This run uses the IHP SG13G2 PDK with a modified .lib file. The gates' delay, capacitance and power values were changed, so the results differ from those of the original IHP SG13G2. The other PDK files (.lef, .gds, wire RC) are unchanged.

==> src/rtl/vga_plot_arbiter.sv <==
// rtl/vga_plot_arbiter.sv - shares the VGA pixel-write port among drawing engines with burst grants
// Optional ROUND_ROBIN_EN selects rotating priority; default is fixed priority (index 0 highest).
module vga_plot_arbiter #(
  parameter int NUM_REQ  = 4,
  parameter int X_W      = 8,
  parameter int Y_W      = 7,
  parameter int COLOUR_W = 3,
  parameter int TIMEOUT  = 19200,
  parameter int TO_W     = 15
) (
  input  logic                         Clock,
  input  logic                         Resetn,
  input  logic [NUM_REQ-1:0]           req,
  input  logic [NUM_REQ-1:0]           done,
  input  logic [NUM_REQ-1:0]           px_valid,
  input  logic [NUM_REQ*X_W-1:0]       x_in,
  input  logic [NUM_REQ*Y_W-1:0]       y_in,
  input  logic [NUM_REQ*COLOUR_W-1:0]  colour_in,
  output logic [NUM_REQ-1:0]           grant,
  output logic [X_W-1:0]               x,
  output logic [Y_W-1:0]               y,
  output logic [COLOUR_W-1:0]          colour,
  output logic                         plot,
  output logic                         busy,
  output logic                         timeout_err
);

  localparam int IDX_W = (NUM_REQ > 1) ? $clog2(NUM_REQ) : 1;

  typedef enum logic [1:0] {
    S_IDLE,
    S_ARB,
    S_GRANT,
    S_RELEASE
  } state_t;

  state_t               state, state_d;
  logic [NUM_REQ-1:0]   grant_d;
  logic [IDX_W-1:0]     sel, sel_d;
  logic [IDX_W-1:0]     win;
  logic [TO_W-1:0]      cnt, cnt_d;
  logic [X_W-1:0]       x_d;
  logic [Y_W-1:0]       y_d;
  logic [COLOUR_W-1:0]  colour_d;
  logic                 plot_d;
  logic                 terr_d;
  logic                 last_cycle;
  logic                 owner_leaves;

`ifdef ROUND_ROBIN_EN
  logic [IDX_W-1:0]     ptr, ptr_d;

  // Scan downward and overwrite so the survivor is the first hit upward from ptr.
  always_comb begin
    win = '0;
    for (int k = NUM_REQ-1; k >= 0; k--) begin
      if (req[(int'(ptr) + k) % NUM_REQ]) win = IDX_W'((int'(ptr) + k) % NUM_REQ);
    end
  end
`else
  always_comb begin
    win = '0;
    for (int i = NUM_REQ-1; i >= 0; i--) begin
      if (req[i]) win = IDX_W'(i);
    end
  end
`endif

  assign last_cycle   = (cnt == TO_W'(TIMEOUT - 1));
  assign owner_leaves = done[sel] || !req[sel];
  assign busy         = (state == S_GRANT);

  always_comb begin
    state_d  = state;
    grant_d  = grant;
    sel_d    = sel;
    cnt_d    = cnt;
    x_d      = x;
    y_d      = y;
    colour_d = colour;
    plot_d   = 1'b0;
    terr_d   = 1'b0;
`ifdef ROUND_ROBIN_EN
    ptr_d    = ptr;
`endif
    case (state)
      S_IDLE: begin
        if (|req) state_d = S_ARB;
      end
      S_ARB: begin
        cnt_d = '0;
        if (|req) begin
          grant_d = NUM_REQ'(1) << win;
          sel_d   = win;
          state_d = S_GRANT;
`ifdef ROUND_ROBIN_EN
          ptr_d   = (int'(win) == NUM_REQ - 1) ? '0 : win + 1'b1;
`endif
        end else begin
          state_d = S_IDLE;
        end
      end
      S_GRANT: begin
        // The owner's pixel is written even on the cycle the burst ends.
        plot_d = px_valid[sel];
        if (px_valid[sel]) begin
          x_d      = x_in[sel*X_W +: X_W];
          y_d      = y_in[sel*Y_W +: Y_W];
          colour_d = colour_in[sel*COLOUR_W +: COLOUR_W];
        end
        if (!last_cycle) cnt_d = cnt + 1'b1;
        if (owner_leaves) begin
          grant_d = '0;
          state_d = S_RELEASE;
        end else if (last_cycle) begin
          grant_d = '0;
          terr_d  = 1'b1;
          state_d = S_RELEASE;
        end
      end
      S_RELEASE: begin
        state_d = S_IDLE;
      end
      default: begin
        state_d = S_IDLE;
      end
    endcase
  end

  always_ff @(posedge Clock) begin
    if (!Resetn) begin
      state       <= S_IDLE;
      grant       <= '0;
      sel         <= '0;
      cnt         <= '0;
      x           <= '0;
      y           <= '0;
      colour      <= '0;
      plot        <= 1'b0;
      timeout_err <= 1'b0;
`ifdef ROUND_ROBIN_EN
      ptr         <= '0;
`endif
    end else begin
      state       <= state_d;
      grant       <= grant_d;
      sel         <= sel_d;
      cnt         <= cnt_d;
      x           <= x_d;
      y           <= y_d;
      colour      <= colour_d;
      plot        <= plot_d;
      timeout_err <= terr_d;
`ifdef ROUND_ROBIN_EN
      ptr         <= ptr_d;
`endif
    end
  end

endmodule

==> config.mk <==
export PLATFORM = ihp-sg13g2
export DESIGN_NAME = vga_plot_arbiter
export DESIGN_NICKNAME = d
export VERILOG_FILES = /design/src/rtl/vga_plot_arbiter.sv
export SDC_FILE = /design/constraint.sdc
export NUM_CORES = 1
export LEC_CHECK = 0
export ABC_CLOCK_PERIOD_IN_PS = 1700
export BUFFER_PORTS_ARGS = -buffer_cell sg13g2_buf_4
export CAP_MARGIN = 20
export CORE_UTILIZATION = 54
export DETAILED_ROUTE_END_ITERATION = 7
export HOLD_SLACK_MARGIN = 0.03
export LIB_FILES = /design/modified/sg13g2_stdcell_typ_1p20V_25C.lib
export PLACE_DENSITY_LB_ADDON = 0.1
export SLEW_MARGIN = 20
export SYNTH_ARGS = -nofsm -noshare
export SYNTH_HDL_FRONTEND = slang
export SYNTH_SLANG_ARGS = --single-unit
==> constraint.sdc <==
create_clock -name Clock -period 1.7 [get_ports Clock]
set_input_delay 0.085 -clock Clock [delete_from_list [all_inputs] [get_ports Clock]]
set_output_delay 0.085 -clock Clock [all_outputs]
set_load 0.01 [all_outputs]
==> ihp-sg13g2_excerpts/config.mk <==
# Some lines of ihp-sg13g2/config.mk
# The design's config.mk overrides what is set with ?=.
export DONT_USE_CELLS += \
sg13g2_lgcp_1 \
sg13g2_sighold \
sg13g2_slgcp_1 \
sg13g2_dfrbp_2
export IO_PLACER_V ?= Metal2
export IO_PLACER_H ?= Metal3
export CORE_MARGIN ?= 17.5
export PLACE_DENSITY ?= 0.65
export MIN_ROUTING_LAYER    ?= Metal2
export MAX_ROUTING_LAYER    ?= Metal5
==> ihp-sg13g2_excerpts/tech.lef <==
# Some lines of ihp-sg13g2/lef/sg13g2_tech.lef
LAYER Metal2
  TYPE ROUTING ;
  DIRECTION VERTICAL ;
  PITCH 0.48 ;
  WIDTH 0.20 ;
END Metal2
LAYER Metal3
  TYPE ROUTING ;
  DIRECTION HORIZONTAL ;
  PITCH 0.42 ;
  WIDTH 0.20 ;
END Metal3
LAYER Metal4
  TYPE ROUTING ;
  DIRECTION VERTICAL ;
  PITCH 0.48 ;
  WIDTH 0.20 ;
END Metal4
LAYER Metal5
  TYPE ROUTING ;
  DIRECTION HORIZONTAL ;
  PITCH 0.42 ;
  WIDTH 0.20 ;
END Metal5
# Some lines of ihp-sg13g2/lef/sg13g2_stdcell.lef
SITE CoreSite
  CLASS CORE ;
  SIZE 0.48 BY 3.78 ;
END CoreSite
==> ihp-sg13g2_excerpts/setRC.tcl <==
# Some lines of ihp-sg13g2/setRC.tcl
# Resistance in kohm and capacitance in pF, per um of wire. Final timing uses extracted values instead.
set_layer_rc -layer Metal2 -resistance 2.53519E-03 -capacitance 1.69121E-04
set_layer_rc -layer Metal3 -resistance 1.54329E-03 -capacitance 1.82832E-04
set_layer_rc -layer Metal4 -resistance 6.31424E-04 -capacitance 1.66454E-04
set_layer_rc -layer Metal5 -resistance 6.84051E-04 -capacitance 8.57431E-05
set_wire_rc -signal -resistance 2.07259E-03 -capacitance 1.73072E-04
set_wire_rc -clock -resistance 2.48603E-03 -capacitance 1.44812E-04
==> ihp-sg13g2_excerpts/modified/cells.lib <==
/* modified .lib: these are not the original PDK's values */
/* Excerpt of the modified library that the flow read. It holds, for a selection of cell families,
   the type with the most total area after synthesis of the first run. Some cells of the worst setup
   path after synthesis of the first run are included. Some of that path's arcs have their delay
   table, with only the index points near the path's slews and loads. Where several tables fit an
   arc's edges, the slowest sets its delay; tables that set no delay on this path are left out. The
   other tables are samples, cut to their first index points. Everything else is left out. */
/* /design/modified/sg13g2_stdcell_typ_1p20V_25C.lib (modified) */
library (sg13g2_stdcell_typ_1p20V_25C) {
  delay_model : table_lookup;
  capacitive_load_unit (1,pf);
  leakage_power_unit : "1pW";
  time_unit : "1ns";
  voltage_unit : "1V";
  nom_voltage : 1.2;
  power_lut_template (POWER_7x7ds1) {
    variable_1 : input_transition_time;
    variable_2 : total_output_net_capacitance;
  }
  lu_table_template (TIMING_DELAY_7x7ds1) {
    variable_1 : input_net_transition;
    variable_2 : total_output_net_capacitance;
  }
  power_lut_template (passive_POWER_7x1ds1) {
    variable_1 : input_transition_time;
  }
  cell (sg13g2_a21oi_1) {
    area : 9.072;
    cell_leakage_power : 250.705;
    pin (Y) {
      direction : "output";
      function : "!((A1*A2)+B1)";
      max_capacitance : 0.3;
      timing () {
        related_pin : "A1";
        timing_sense : negative_unate;
        timing_type : combinational;
        cell_fall (TIMING_DELAY_7x7ds1) {
          index_1 ("0.0186, 0.0966");
          index_2 ("0.001, 0.0234");
          values ( \
            "0.021718, 0.0738524", \
            "0.0377479, 0.0969579" \
          );
        }
      }
      internal_power () {
        related_pin : "B1";
        rise_power (POWER_7x7ds1) {
          index_1 ("0.0186, 0.0966");
          index_2 ("0.001, 0.0234");
          values ( \
            "0.00119058, 0.00142813", \
            "0.00115902, 0.00129601" \
          );
        }
      }
    }
    pin (A1) {
      direction : "input";
      capacitance : 0.00262211;
    }
    pin (A2) {
      direction : "input";
      capacitance : 0.00265306;
    }
    pin (B1) {
      direction : "input";
      capacitance : 0.00250411;
    }
  }
  cell (sg13g2_and2_1) {
    area : 9.072;
    cell_leakage_power : 184.397;
    pin (X) {
      direction : "output";
      function : "(A*B)";
      max_capacitance : 0.3;
      timing () {
        related_pin : "A";
        timing_sense : positive_unate;
        timing_type : combinational;
        cell_rise (TIMING_DELAY_7x7ds1) {
          index_1 ("0.0186, 0.0966, 0.174");
          index_2 ("0.001, 0.0234, 0.039");
          values ( \
            "0.0391155, 0.0796984, 0.105483", \
            "0.0581074, 0.0992645, 0.125004", \
            "0.0705705, 0.112215, 0.138088" \
          );
        }
      }
    }
    pin (A) {
      direction : "input";
      capacitance : 0.00211032;
    }
    pin (B) {
      direction : "input";
      capacitance : 0.00210498;
    }
  }
  cell (sg13g2_buf_1) {
    area : 7.2576;
    cell_leakage_power : 146.722;
    pin (X) {
      direction : "output";
      function : "A";
      max_capacitance : 0.3;
    }
    pin (A) {
      direction : "input";
      capacitance : 0.00194652;
    }
  }
  cell (sg13g2_buf_2) {
    area : 9.072;
    pin (X) {
      direction : "output";
      function : "A";
      max_capacitance : 0.6;
      timing () {
        related_pin : "A";
        timing_sense : positive_unate;
        timing_type : combinational;
        cell_rise (TIMING_DELAY_7x7ds1) {
          index_1 ("0.0186, 0.0966, 0.174");
          index_2 ("0.001, 0.0468, 0.078, 0.1296");
          values ( \
            "0.0347623, 0.0782452, 0.10538, 0.149989", \
            "0.0579752, 0.102128, 0.129233, 0.173811", \
            "0.0729945, 0.118066, 0.145212, 0.189846" \
          );
        }
      }
    }
    pin (A) {
      direction : "input";
      capacitance : 0.00225256;
    }
  }
  cell (sg13g2_dfrbpq_1) {
    area : 48.9888;
    cell_leakage_power : 1148.66;
    pin (Q) {
      direction : "output";
      function : "IQ";
      max_capacitance : 0.3;
      timing () {
        related_pin : "CLK";
        timing_sense : non_unate;
        timing_type : rising_edge;
        cell_rise (TIMING_DELAY_7x7ds1) {
          index_1 ("0.0186, 0.0966");
          index_2 ("0.001, 0.0234");
          values ( \
            "0.0953503, 0.135149", \
            "0.118269, 0.158418" \
          );
        }
      }
    }
    pin (CLK) {
      direction : "input";
      capacitance : 0.00218805;
      internal_power () {
        rise_power (passive_POWER_7x1ds1) {
          index_1 ("0.0186, 0.0966, 0.174");
          values ( \
            "0.00850604, 0.00820859, 0.00822891" \
          );
        }
      }
    }
    pin (D) {
      direction : "input";
      capacitance : 0.0011215;
    }
    pin (RESET_B) {
      direction : "input";
      capacitance : 0.00401846;
    }
    ff (IQ,IQN) {
      clear : "RESET_B'";
      clocked_on : "CLK";
      next_state : "D";
    }
  }
  cell (sg13g2_inv_1) {
    area : 5.4432;
    cell_leakage_power : 102.695;
    pin (Y) {
      direction : "output";
      function : "!(A)";
      max_capacitance : 0.3;
      timing () {
        related_pin : "A";
        timing_sense : negative_unate;
        timing_type : combinational;
        cell_rise (TIMING_DELAY_7x7ds1) {
          index_1 ("0.0186, 0.0966, 0.174");
          index_2 ("0.001, 0.0234");
          values ( \
            "0.0131614, 0.054334", \
            "0.0254934, 0.0815226", \
            "0.031654, 0.103059" \
          );
        }
      }
    }
    pin (A) {
      direction : "input";
      capacitance : 0.00192119;
    }
  }
  cell (sg13g2_mux4_1) {
    area : 38.1024;
    cell_leakage_power : 623.067;
    pin (X) {
      direction : "output";
      function : "(A0*(!S0*!S1))+(A1*(S0*!S1))+(A2*(!S0*S1))+(A3*(S0*S1))";
      max_capacitance : 0.3;
      timing () {
        related_pin : "S0";
        timing_sense : negative_unate;
        timing_type : combinational;
        when : "(A2 * !A3 * S1)";
        cell_fall (TIMING_DELAY_7x7ds1) {
          index_1 ("0.0186, 0.0966");
          index_2 ("0.001, 0.0234");
          values ( \
            "0.146126, 0.206834", \
            "0.175821, 0.236423" \
          );
        }
      }
      internal_power () {
        related_pin : "S1";
        rise_power (POWER_7x7ds1) {
          index_1 ("0.0186, 0.0966");
          index_2 ("0.001, 0.0234");
          values ( \
            "0.00646973, 0.00673003", \
            "0.00672499, 0.00704027" \
          );
        }
      }
    }
    pin (A0) {
      direction : "input";
      capacitance : 0.0021981;
    }
    pin (A1) {
      direction : "input";
      capacitance : 0.00218019;
    }
    pin (A2) {
      direction : "input";
      capacitance : 0.00219703;
    }
    pin (A3) {
      direction : "input";
      capacitance : 0.00224582;
    }
    pin (S0) {
      direction : "input";
      capacitance : 0.00651654;
    }
    pin (S1) {
      direction : "input";
      capacitance : 0.00396426;
    }
  }
  cell (sg13g2_nand2_1) {
    area : 7.2576;
    pin (Y) {
      direction : "output";
      function : "!(A*B)";
      max_capacitance : 0.3;
      timing () {
        related_pin : "B";
        timing_sense : negative_unate;
        timing_type : combinational;
        cell_rise (TIMING_DELAY_7x7ds1) {
          index_1 ("0.0186, 0.0966");
          index_2 ("0.001, 0.0234, 0.039");
          values ( \
            "0.0156227, 0.0532398, 0.0787862", \
            "0.0308196, 0.0787491, 0.105028" \
          );
        }
      }
    }
    pin (A) {
      direction : "input";
      capacitance : 0.00204901;
    }
    pin (B) {
      direction : "input";
      capacitance : 0.00211447;
    }
  }
  cell (sg13g2_nand2b_1) {
    area : 9.072;
    cell_leakage_power : 190.355;
    pin (Y) {
      direction : "output";
      function : "!(!A_N*B)";
      max_capacitance : 0.3;
    }
    pin (A_N) {
      direction : "input";
      capacitance : 0.00159195;
    }
    pin (B) {
      direction : "input";
      capacitance : 0.00214801;
    }
  }
  cell (sg13g2_nor2_1) {
    area : 7.2576;
    cell_leakage_power : 170.822;
    pin (Y) {
      direction : "output";
      function : "!(A+B)";
      max_capacitance : 0.3;
      timing () {
        related_pin : "A";
        timing_sense : negative_unate;
        timing_type : combinational;
        cell_rise (TIMING_DELAY_7x7ds1) {
          index_1 ("0.0186, 0.0966, 0.174");
          index_2 ("0.001, 0.0234");
          values ( \
            "0.0327194, 0.134875", \
            "0.0511763, 0.159151", \
            "0.061205, 0.180333" \
          );
        }
      }
    }
    pin (A) {
      direction : "input";
      capacitance : 0.00215888;
    }
    pin (B) {
      direction : "input";
      capacitance : 0.00207253;
    }
  }
  cell (sg13g2_o21ai_1) {
    area : 9.072;
    cell_leakage_power : 181.095;
    pin (Y) {
      direction : "output";
      function : "!((A1+A2)*B1)";
      max_capacitance : 0.3;
      timing () {
        related_pin : "A1";
        timing_sense : negative_unate;
        timing_type : combinational;
        cell_rise (TIMING_DELAY_7x7ds1) {
          index_1 ("0.0186, 0.0966");
          index_2 ("0.001, 0.0234, 0.039");
          values ( \
            "0.0521364, 0.174429, 0.258168", \
            "0.0743717, 0.199705, 0.283664" \
          );
        }
      }
    }
    pin (A1) {
      direction : "input";
      capacitance : 0.00300068;
    }
    pin (A2) {
      direction : "input";
      capacitance : 0.00297313;
    }
    pin (B1) {
      direction : "input";
      capacitance : 0.00285657;
    }
  }
  cell (sg13g2_tiehi) {
    area : 7.2576;
    cell_leakage_power : 70.8406;
    pin (L_HI) {
      direction : "output";
      function : "1";
    }
  }
  cell (sg13g2_xor2_1) {
    area : 14.5152;
    cell_leakage_power : 231.021;
    pin (X) {
      direction : "output";
      function : "(A^B)";
      max_capacitance : 0.3;
      timing () {
        related_pin : "A";
        timing_sense : non_unate;
        timing_type : combinational;
        cell_rise (TIMING_DELAY_7x7ds1) {
          index_1 ("0.0186, 0.0966");
          index_2 ("0.001, 0.0234");
          values ( \
            "0.0434574, 0.141094", \
            "0.0646313, 0.165588" \
          );
        }
      }
    }
    pin (A) {
      direction : "input";
      capacitance : 0.00505584;
    }
    pin (B) {
      direction : "input";
      capacitance : 0.00451934;
    }
  }
}
The following results are with the modified .lib, not the original.
# Use of the excerpt's cells after synthesis of the first run
# cell count area_um2
set synth_cell_usage {}
lappend synth_cell_usage {dfrbpq_1 43 2106.5}
lappend synth_cell_usage {mux4_1 20 762.0}
lappend synth_cell_usage {a21oi_1 31 281.2}
lappend synth_cell_usage {nand2b_1 26 235.9}
lappend synth_cell_usage {nand2_1 31 225.0}
lappend synth_cell_usage {o21ai_1 15 136.1}
lappend synth_cell_usage {nor2_1 15 108.9}
lappend synth_cell_usage {buf_1 9 65.3}
lappend synth_cell_usage {and2_1 7 63.5}
lappend synth_cell_usage {xor2_1 3 43.5}
lappend synth_cell_usage {inv_1 7 38.1}
lappend synth_cell_usage {buf_2 4 36.3}
lappend synth_cell_usage {tiehi 1 7.3}
lappend synth_cell_usage {{other types (15)} 40 451.8}
lappend synth_cell_usage {total 252 4561.4}

# Worst setup path after synthesis of the first run, arc by arc
# No wires, ideal clock.
dict set report synth_path_start {
  kind {register -> register}
  launch_clk_at_ns 0.0000
}
# cell arc edge_in_out input_transition_ns fanout output_load_pF arc_delay_ns out_arrival_ns
set synth_arcs {}
lappend synth_arcs {dfrbpq_1 {CLK to Q} {rise to rise} 0.0000 2 0.0101 0.1059 0.1059}
lappend synth_arcs {buf_2 {A to X} {rise to rise} 0.0317 10 0.0674 0.1002 0.2061}
lappend synth_arcs {buf_4 {A to X} {rise to rise} 0.0904 10 0.0777 0.1071 0.3132}
lappend synth_arcs {mux4_1 {S0 to X} {rise to fall} 0.0575 1 0.0020 0.1637 0.4769}
lappend synth_arcs {nand2_1 {B to Y} {fall to rise} 0.0267 1 0.0026 0.0200 0.4969}
lappend synth_arcs {a21oi_1 {A1 to Y} {rise to fall} 0.0154 1 0.0011 0.0214 0.5182}
dict set report synth_capture {
  arrival_ns 0.5182
  required_ns 1.6291
  setup_slack_ns 1.1109
}

The following results are with the modified .lib, not the original.
==> results of run 1 <==
==> final timing paths <==
kind	slack, ps	end	cells past startpoint	from
hold / removal	60	grant[0]	3	req[0]
hold reg to reg	170	colour[0]	2	colour[0]
setup reg to reg	910	y[5]	5	sel[0]
setup / recovery	910	y[5]	5	sel[0]
==> cell usage after synthesis <==
cell	count
sg13g2_and3_1	2
sg13g2_a21oi_1	31
sg13g2_nor2_1	15
sg13g2_nand2_1	31
sg13g2_buf_2	4
sg13g2_xnor2_1	1
sg13g2_nand3b_1	1
sg13g2_and4_1	2
sg13g2_a21o_1	1
sg13g2_mux2_1	2
sg13g2_nor2b_1	8
sg13g2_inv_1	7
sg13g2_o21ai_1	15
sg13g2_nor3_1	3
sg13g2_buf_4	1
sg13g2_buf_1	9
sg13g2_nor3_2	1
sg13g2_nand3_1	9
sg13g2_nand2b_2	1
sg13g2_and2_1	7
sg13g2_nor4_1	1
sg13g2_xor2_1	3
sg13g2_nand4_1	5
sg13g2_a221oi_1	2
sg13g2_mux4_1	20
sg13g2_dfrbpq_1	43
sg13g2_tiehi	1
sg13g2_nand2b_1	26
==> critical path, cell delays in order, from the launching register on <==
cell,delay (ps)
sg13g2_dfrbpq_1,120
sg13g2_buf_1,140
sg13g2_buf_1,200
sg13g2_mux4_1,200
sg13g2_nand2_1,30
sg13g2_a21oi_1,30
==> flip-flops by register name, indices dropped and copies added (netlist names) <==
signal / count
cnt: 15
colour: 3
grant: 4
plot: 1
sel: 2
state: 2
timeout_err: 1
x: 8
y: 7
==> power groups by stage <==
stage               Clock [W]  Combinational, W  Sequential [W]
floorplan                   0          0.000157         0.00111
global placement            0          0.000282         0.00111
detailed placement          0          0.000292         0.00111
CTS                  0.000377          0.000293         0.00110
global route         0.000417          0.000322         0.00110
finish               0.000364          0.000294         0.00110
==> kinds of logic (layout without fill, tap and decap cells) <==
| logic type | count (synthesis) | in the layout | share of synthesized area |
|---|---|---|---|
| and+or+nand+nor | 112 | 112 | 0.214 |
| AOI/OAI and AO/OA | 49 | 49 | 0.101 |
| DFF | 43 | 43 | 0.462 |
| muxes | 22 | 22 | 0.175 |
| buffers and inverters | 21 | 148 | 0.0338 |
| xor gates and xnor gates | 4 | 4 | 0.0127 |
| other | 1 | 43 | 0.00159 |
==> stage by stage <==
stage	power (W)	utilization	instance area, um2
after floorplan	0.00127	-	4870
after global placement	0.00139	0.816	6470
after detailed placement	0.00140	0.816	6470
after CTS	0.00177	0.838	6650
after global routing	0.00184	0.838	6650
final	0.00176	0.838	6650
==> area by class of cell <==
type                       count  area [um2]
clock buffer                  14         176
fill                         300        1280
inverter                       7        38.1
multi-input combinational    187        2290
sequential                    43        2110
tie                           43         312
timing repair buffer         127        1720
==> layer usage <==
metal / share of wire / track usage / routed length (um)
Metal3: 0.40 / 0.141 / 4550
Metal5: 0 / 0 / 0
Metal2: 0.56 / 0.264 / 6270
Metal4: 0.037 / 0.00414 / 411
==> impl_summary.log, run 1 <==
INFO  metric status = complete, no violations
INFO  metric cts.path.max_buffers = 2
INFO  metric hold_viol_final = 0
INFO  metric ctsRootBufferMaster = sg13g2_buf_4
INFO  metric core_region_area = between 7000 and 8000 um2
INFO  metric wire_length_of_the_first_global_routing_pass = roughly 17000 um
INFO  metric count_of_tritonroute_iterations_in_the_first_routing_pass = 4
INFO  metric synth_cell_type_count = 28
INFO  metric syn-instance-count = 252
INFO  metric ioPinCount = 111
INFO  metric grt_antenna_before_repair = 0
INFO  metric n_antenna_cell = 0
INFO  metric seq_power_share = 0.626
INFO  metric place_hpwl = 9510 um
INFO  metric horizontal_die_dimension = around 130 um
INFO  metric finalHoldWorstSlack = around 64 ps
INFO  metric final_layout_size_suffix_gt1_frac = 0.299
INFO  metric switching_power = approximately 0.00033 W
INFO  metric worstHoldPathType = input pin to register
INFO  metric mostFrequentLayoutCell = sg13g2_buf_4
INFO  metric nets = about 500
INFO  metric final-setup-viol-count = 0
INFO  metric viasPerCell = roughly 5.5
INFO  metric post_synth_instance_area = ~4600 um2
INFO  metric h-tree-depth = 3
INFO  metric leakagePower = between 150 and 200 nW
INFO  metric timing.max_slew.rel_slack = 0.912
INFO  metric share_clk_of_total_power = 0.207
INFO  metric io_buffers = 110
INFO  metric layout_cells_excl_fill = 421
INFO  metric mostFrequentLayoutCells = 119 x sg13g2_buf_4, 43 x sg13g2_dfrbpq_1, 43 x sg13g2_tiehi
INFO  metric design.die.area = around 16000 um2
INFO  metric end_kind = register
INFO  metric dpl_worst_slack = 908 ps
INFO  metric worst-slew-pin-transition = between 200 and 250 ps
INFO  metric power.density_cell_area = about 260 nW/um2
INFO  metric timing_max_transition_violations_final = 0
INFO  metric number_of_max_fanout_violations_in_the_final_report = 0
INFO  metric cp_data_required_time = about 1800 ps
INFO  metric postSynthRegisterBits = 43
INFO  metric grt_start_max_net_pins = 9
INFO  metric unrepaired_setup_endpoints_after_global_routing = false
INFO  metric max_freq = between 1000 and 1500 MHz
INFO  metric internal_power = approximately 0.0014 W
INFO  metric fp.dieH = ~130 um
INFO  metric drt-initial-drc-count = ~150
INFO  metric timing.final.crit_share = 0.466
INFO  metric clock_transition_time_at_the_flip_flop_clock_pins_of_the_worst_setup_and_hold_paths = approximately 30 ps
INFO  metric synth_warnings = 1
INFO  metric start_util = 0.575
INFO  metric first_global_vias = approximately 2500
INFO  metric clock_latency = 130 ps
INFO  metric crit_path_start_kind = register
INFO  metric global_route.overflow_total = 0
INFO  metric number_of_tap_instances = 0
INFO  metric timing.critical_path.fanout_max = 8
INFO  metric grt_use_total = 0.0984
INFO  metric drc = 0
INFO  metric wl_per_cell = between 20 and 30 um
INFO  metric final_antenna_net_count = 0
INFO  metric worst_clock_skew = around 4.0 ps
INFO  metric crit_path_arrival_time = 850 ps
INFO  metric drv.max_cap_violation_count = 0
INFO  metric fp-row-count = 23
INFO  metric postCtsHoldBufs = 0
INFO  metric worst_slack = 908 ps
INFO  metric netlist.top_cell.by_area = sg13g2_dfrbpq_1
INFO  metric cts.sink_count = 43
INFO  metric tritoncts = done
INFO  metric cts_inserted_buffers = 9
INFO  metric routed_wl = 11200 um
INFO  metric ys_seq_area_frac = 0.462
INFO  metric vdd_ir_drop_max = approximately 1.8 mV
INFO  metric worst-setup-path-type = register to register
INFO  metric cts.repair_timing.setup_buffer_count = 0
INFO  metric netSwitchingFraction = 0.190
INFO  metric post_cts_resize_count = 0
INFO  metric area_growth_syn_to_layout = 45.7%
INFO  metric p_comb_frac = 0.167
INFO  metric detailroute.via_count = between 2000 and 2500
INFO  metric yosys.area.top_type_share = 0.462
INFO  metric placedCellCount = 407
INFO  metric final.setup.tns = 0 ps
INFO  metric synthesis.area_per_instance = between 15 and 20 um2
INFO  metric finalCriticalPeriod = between 700 and 800 ps
INFO  metric globalplace.congestion = 0.606
INFO  metric synth_area_leaders = sg13g2_dfrbpq_1 46%, sg13g2_mux4_1 17%, sg13g2_a21oi_1 6.2%
(Power assumes the default switching activity.)
==> inputs of run 2 (changes only) <==
Settings changed: ABC_CLOCK_PERIOD_IN_PS 1700 to 800, CORE_UTILIZATION 54 to 50.
Clock period 1.7 ns to 0.8 ns, I/O delays scaled along.
The following results are with the modified .lib, not the original.
==> run 2 against run 1 <==
Against the previous run: clock skew is essentially flat; combinational power grew 110%; setup slack lost 780 ps; fmax grew 17%.
==> impl_summary.log, run 2 (synthesis gave the netlist of run 1 again) <==
INFO  metric n_antenna_cell = 0
INFO  metric io_buffers = 110
INFO  metric place_hpwl = 9000 um
INFO  metric rrSetupSlack = between 100 and 150 ps
INFO  metric layout_cells_excl_fill = between 400 and 500
INFO  metric drc = 0
INFO  metric grt_antenna_before_repair = 0
INFO  metric tritoncts = done
INFO  metric timing_max_transition_violations_final = 0
INFO  metric dpl-instance-area = around 6500 um2
INFO  metric count_of_tritonroute_iterations_in_the_first_routing_pass = 5
INFO  metric cp_data_required_time = between 800 and 900 ps
INFO  metric ctsRootBufferMaster = sg13g2_buf_4
INFO  metric grt_use_total = 0.0880
INFO  metric viasPerCell = between 5 and 6
INFO  metric hold_viol_final = 0
INFO  metric unrepaired_setup_endpoints_after_global_routing = false
INFO  metric wl_per_cell = between 20 and 30 um
INFO  metric design.die.area = 17000 um2
INFO  metric cts_inserted_buffers = 9
INFO  metric routed_wl = between 10000 and 15000 um
INFO  metric finalPower = around 0.0037 W
INFO  metric worst_clock_skew = about 3.6 ps
INFO  metric final-setup-viol-count = 0
INFO  metric fp-row-count = 24
INFO  metric globalplace.congestion = approximately 0.60
INFO  metric stdcell_area = approximately 6700 um2
INFO  metric start_util = 0.529
INFO  metric core_region_area = 8620 um2
INFO  metric finalCriticalPeriod = 676 ps
INFO  metric area_growth_syn_to_layout = 47.6%
INFO  metric horizontal_die_dimension = approximately 130 um
INFO  metric drt-initial-drc-count = around 160
INFO  metric max_freq = roughly 1500 MHz
INFO  metric drv.max_cap_violation_count = 0
INFO  metric cts.path.max_buffers = 2
INFO  metric timing.reg2reg.worst_path_depth = 5
INFO  metric regToRegEndpoint = cnt[10]
INFO  metric vdd_ir_drop_max = about 5 mV
INFO  metric post_cts_resize_count = 0
INFO  metric mostFrequentLayoutCells = 119 x sg13g2_buf_4, 43 x sg13g2_dfrbpq_1, 43 x sg13g2_tiehi
INFO  metric power.density_cell_area = about 560 nW/um2
INFO  metric number_of_max_fanout_violations_in_the_final_report = 0
INFO  metric timing.max_slew.rel_slack = 0.907
INFO  metric number_of_tap_instances = 0
INFO  metric wire_length_of_the_first_global_routing_pass = between 15000 and 20000 um
INFO  metric final_antenna_net_count = 0
INFO  metric worst-slew-pin-transition = around 230 ps
INFO  metric clock_latency = between 100 and 150 ps
INFO  metric grt_start_max_net_pins = 9
INFO  metric top_register = cnt
INFO  metric detailroute.wirelength.metal3 = about 4600 um
INFO  metric timing.critical_path.fanout_max = 5
INFO  metric fp.dieH = 131 um
INFO  metric largest_register_ffs = 15
INFO  metric status = complete, no violations
INFO  metric worst-setup-path-type = register to register
INFO  metric worstHoldPathType = input pin to register
INFO  metric finish.utilization = 0.781
INFO  metric min_delay_path_depth = 3
INFO  metric h-tree-depth = 3
INFO  metric timing.final.crit_share = 0.845
INFO  metric nets = just over 500
INFO  metric cts.sink_count = 43
INFO  metric clock_transition_time_at_the_flip_flop_clock_pins_of_the_worst_setup_and_hold_paths = 30 ps
INFO  metric crit_path_arrival_time = approximately 730 ps
INFO  metric detailroute.via_count = around 2300
INFO  metric placedCellCount = 410
INFO  metric leakagePower = between 200 and 250 nW
INFO  metric first_global_vias = about 2500
INFO  metric largest_registers = cnt (15), x (8), y (7)
INFO  metric metal4WireLength = 183 um
INFO  metric routedLengthmetal2 = around 6000 um
INFO  metric crit_path_start_kind = register
INFO  metric end_kind = register
INFO  metric cts.repair_timing.setup_buffer_count = 0
INFO  metric min_to = sel[1]
INFO  metric r2r-start = cnt[2]
INFO  metric final_layout_size_suffix_gt1_frac = 0.294
INFO  metric postCtsHoldBufs = 4
INFO  metric final.setup.tns = 0 ps
INFO  metric mostFrequentLayoutCell = sg13g2_buf_4
INFO  metric ioPinCount = 111
INFO  metric global_route.overflow_total = 0
INFO  metric timing.hold.worst.start = req[3]
==> run 2: cell types whose count changed in the layout (fill, tap and decap cells not counted), sizes merged <==
cell and delta:
buf +3, dlygate4sd3 +4
==> run 2: layout make-up <==
class	count	area, um2
Multi-Input combinational cell	187	2290
Sequential cell	43	2110
Inverter	7	38.1
Fill cell	382	1890
Clock buffer	14	176
Timing Repair Buffer	134	1810
Tie cell	43	312
==> run 2: power by group <==
part	internal (W)	switching [W]	total, W
Clock	0.000352	0.000426	0.000778
Sequential	0.00231	0.0000318	0.00234
Combinational	0.000373	0.000252	0.000625
Total	0.00304	0.000710	0.00375
==> run 2: worst max-delay path by stage <==
stage               startpoint  endpoint  slack, ps  cells past startpoint
floorplan               sel[0]      x[0]        210                      5
global placement        cnt[2]   cnt[10]        160                      5
detailed placement      cnt[2]   cnt[10]        140                      5
CTS                     cnt[2]   cnt[10]        120                      5
global route            cnt[1]   cnt[11]         30                      5
finish                  cnt[2]   cnt[10]        120                      5
==> run 2: per-stage QoR <==
stage	setup WS (ps)	hold WS (ps)
floorplan	211	100
global placement	159	155
detailed placement	135	155
CTS	123	56.9
global route	28.8	75.5
finish	124	70.2
==> run 2: metal layers <==
| metal | global-route usage | share of wire | vias to the layer above |
|---|---|---|---|
| Metal5 | 0 | 0 | - |
| Metal4 | 0 | 0.017 | 0 |
| Metal3 | 0.131 | 0.42 | 33 |
| Metal2 | 0.234 | 0.56 | 969 |
| Metal1 | - | - | 1254 |
==> run 2: critical path, cell delays in order (launching register included) <==
cell and delay [ps]:
sg13g2_dfrbpq_1 120, sg13g2_nand4_1 140, sg13g2_nor4_1 150, sg13g2_buf_1 80, sg13g2_nand2_1 40, sg13g2_o21ai_1 70
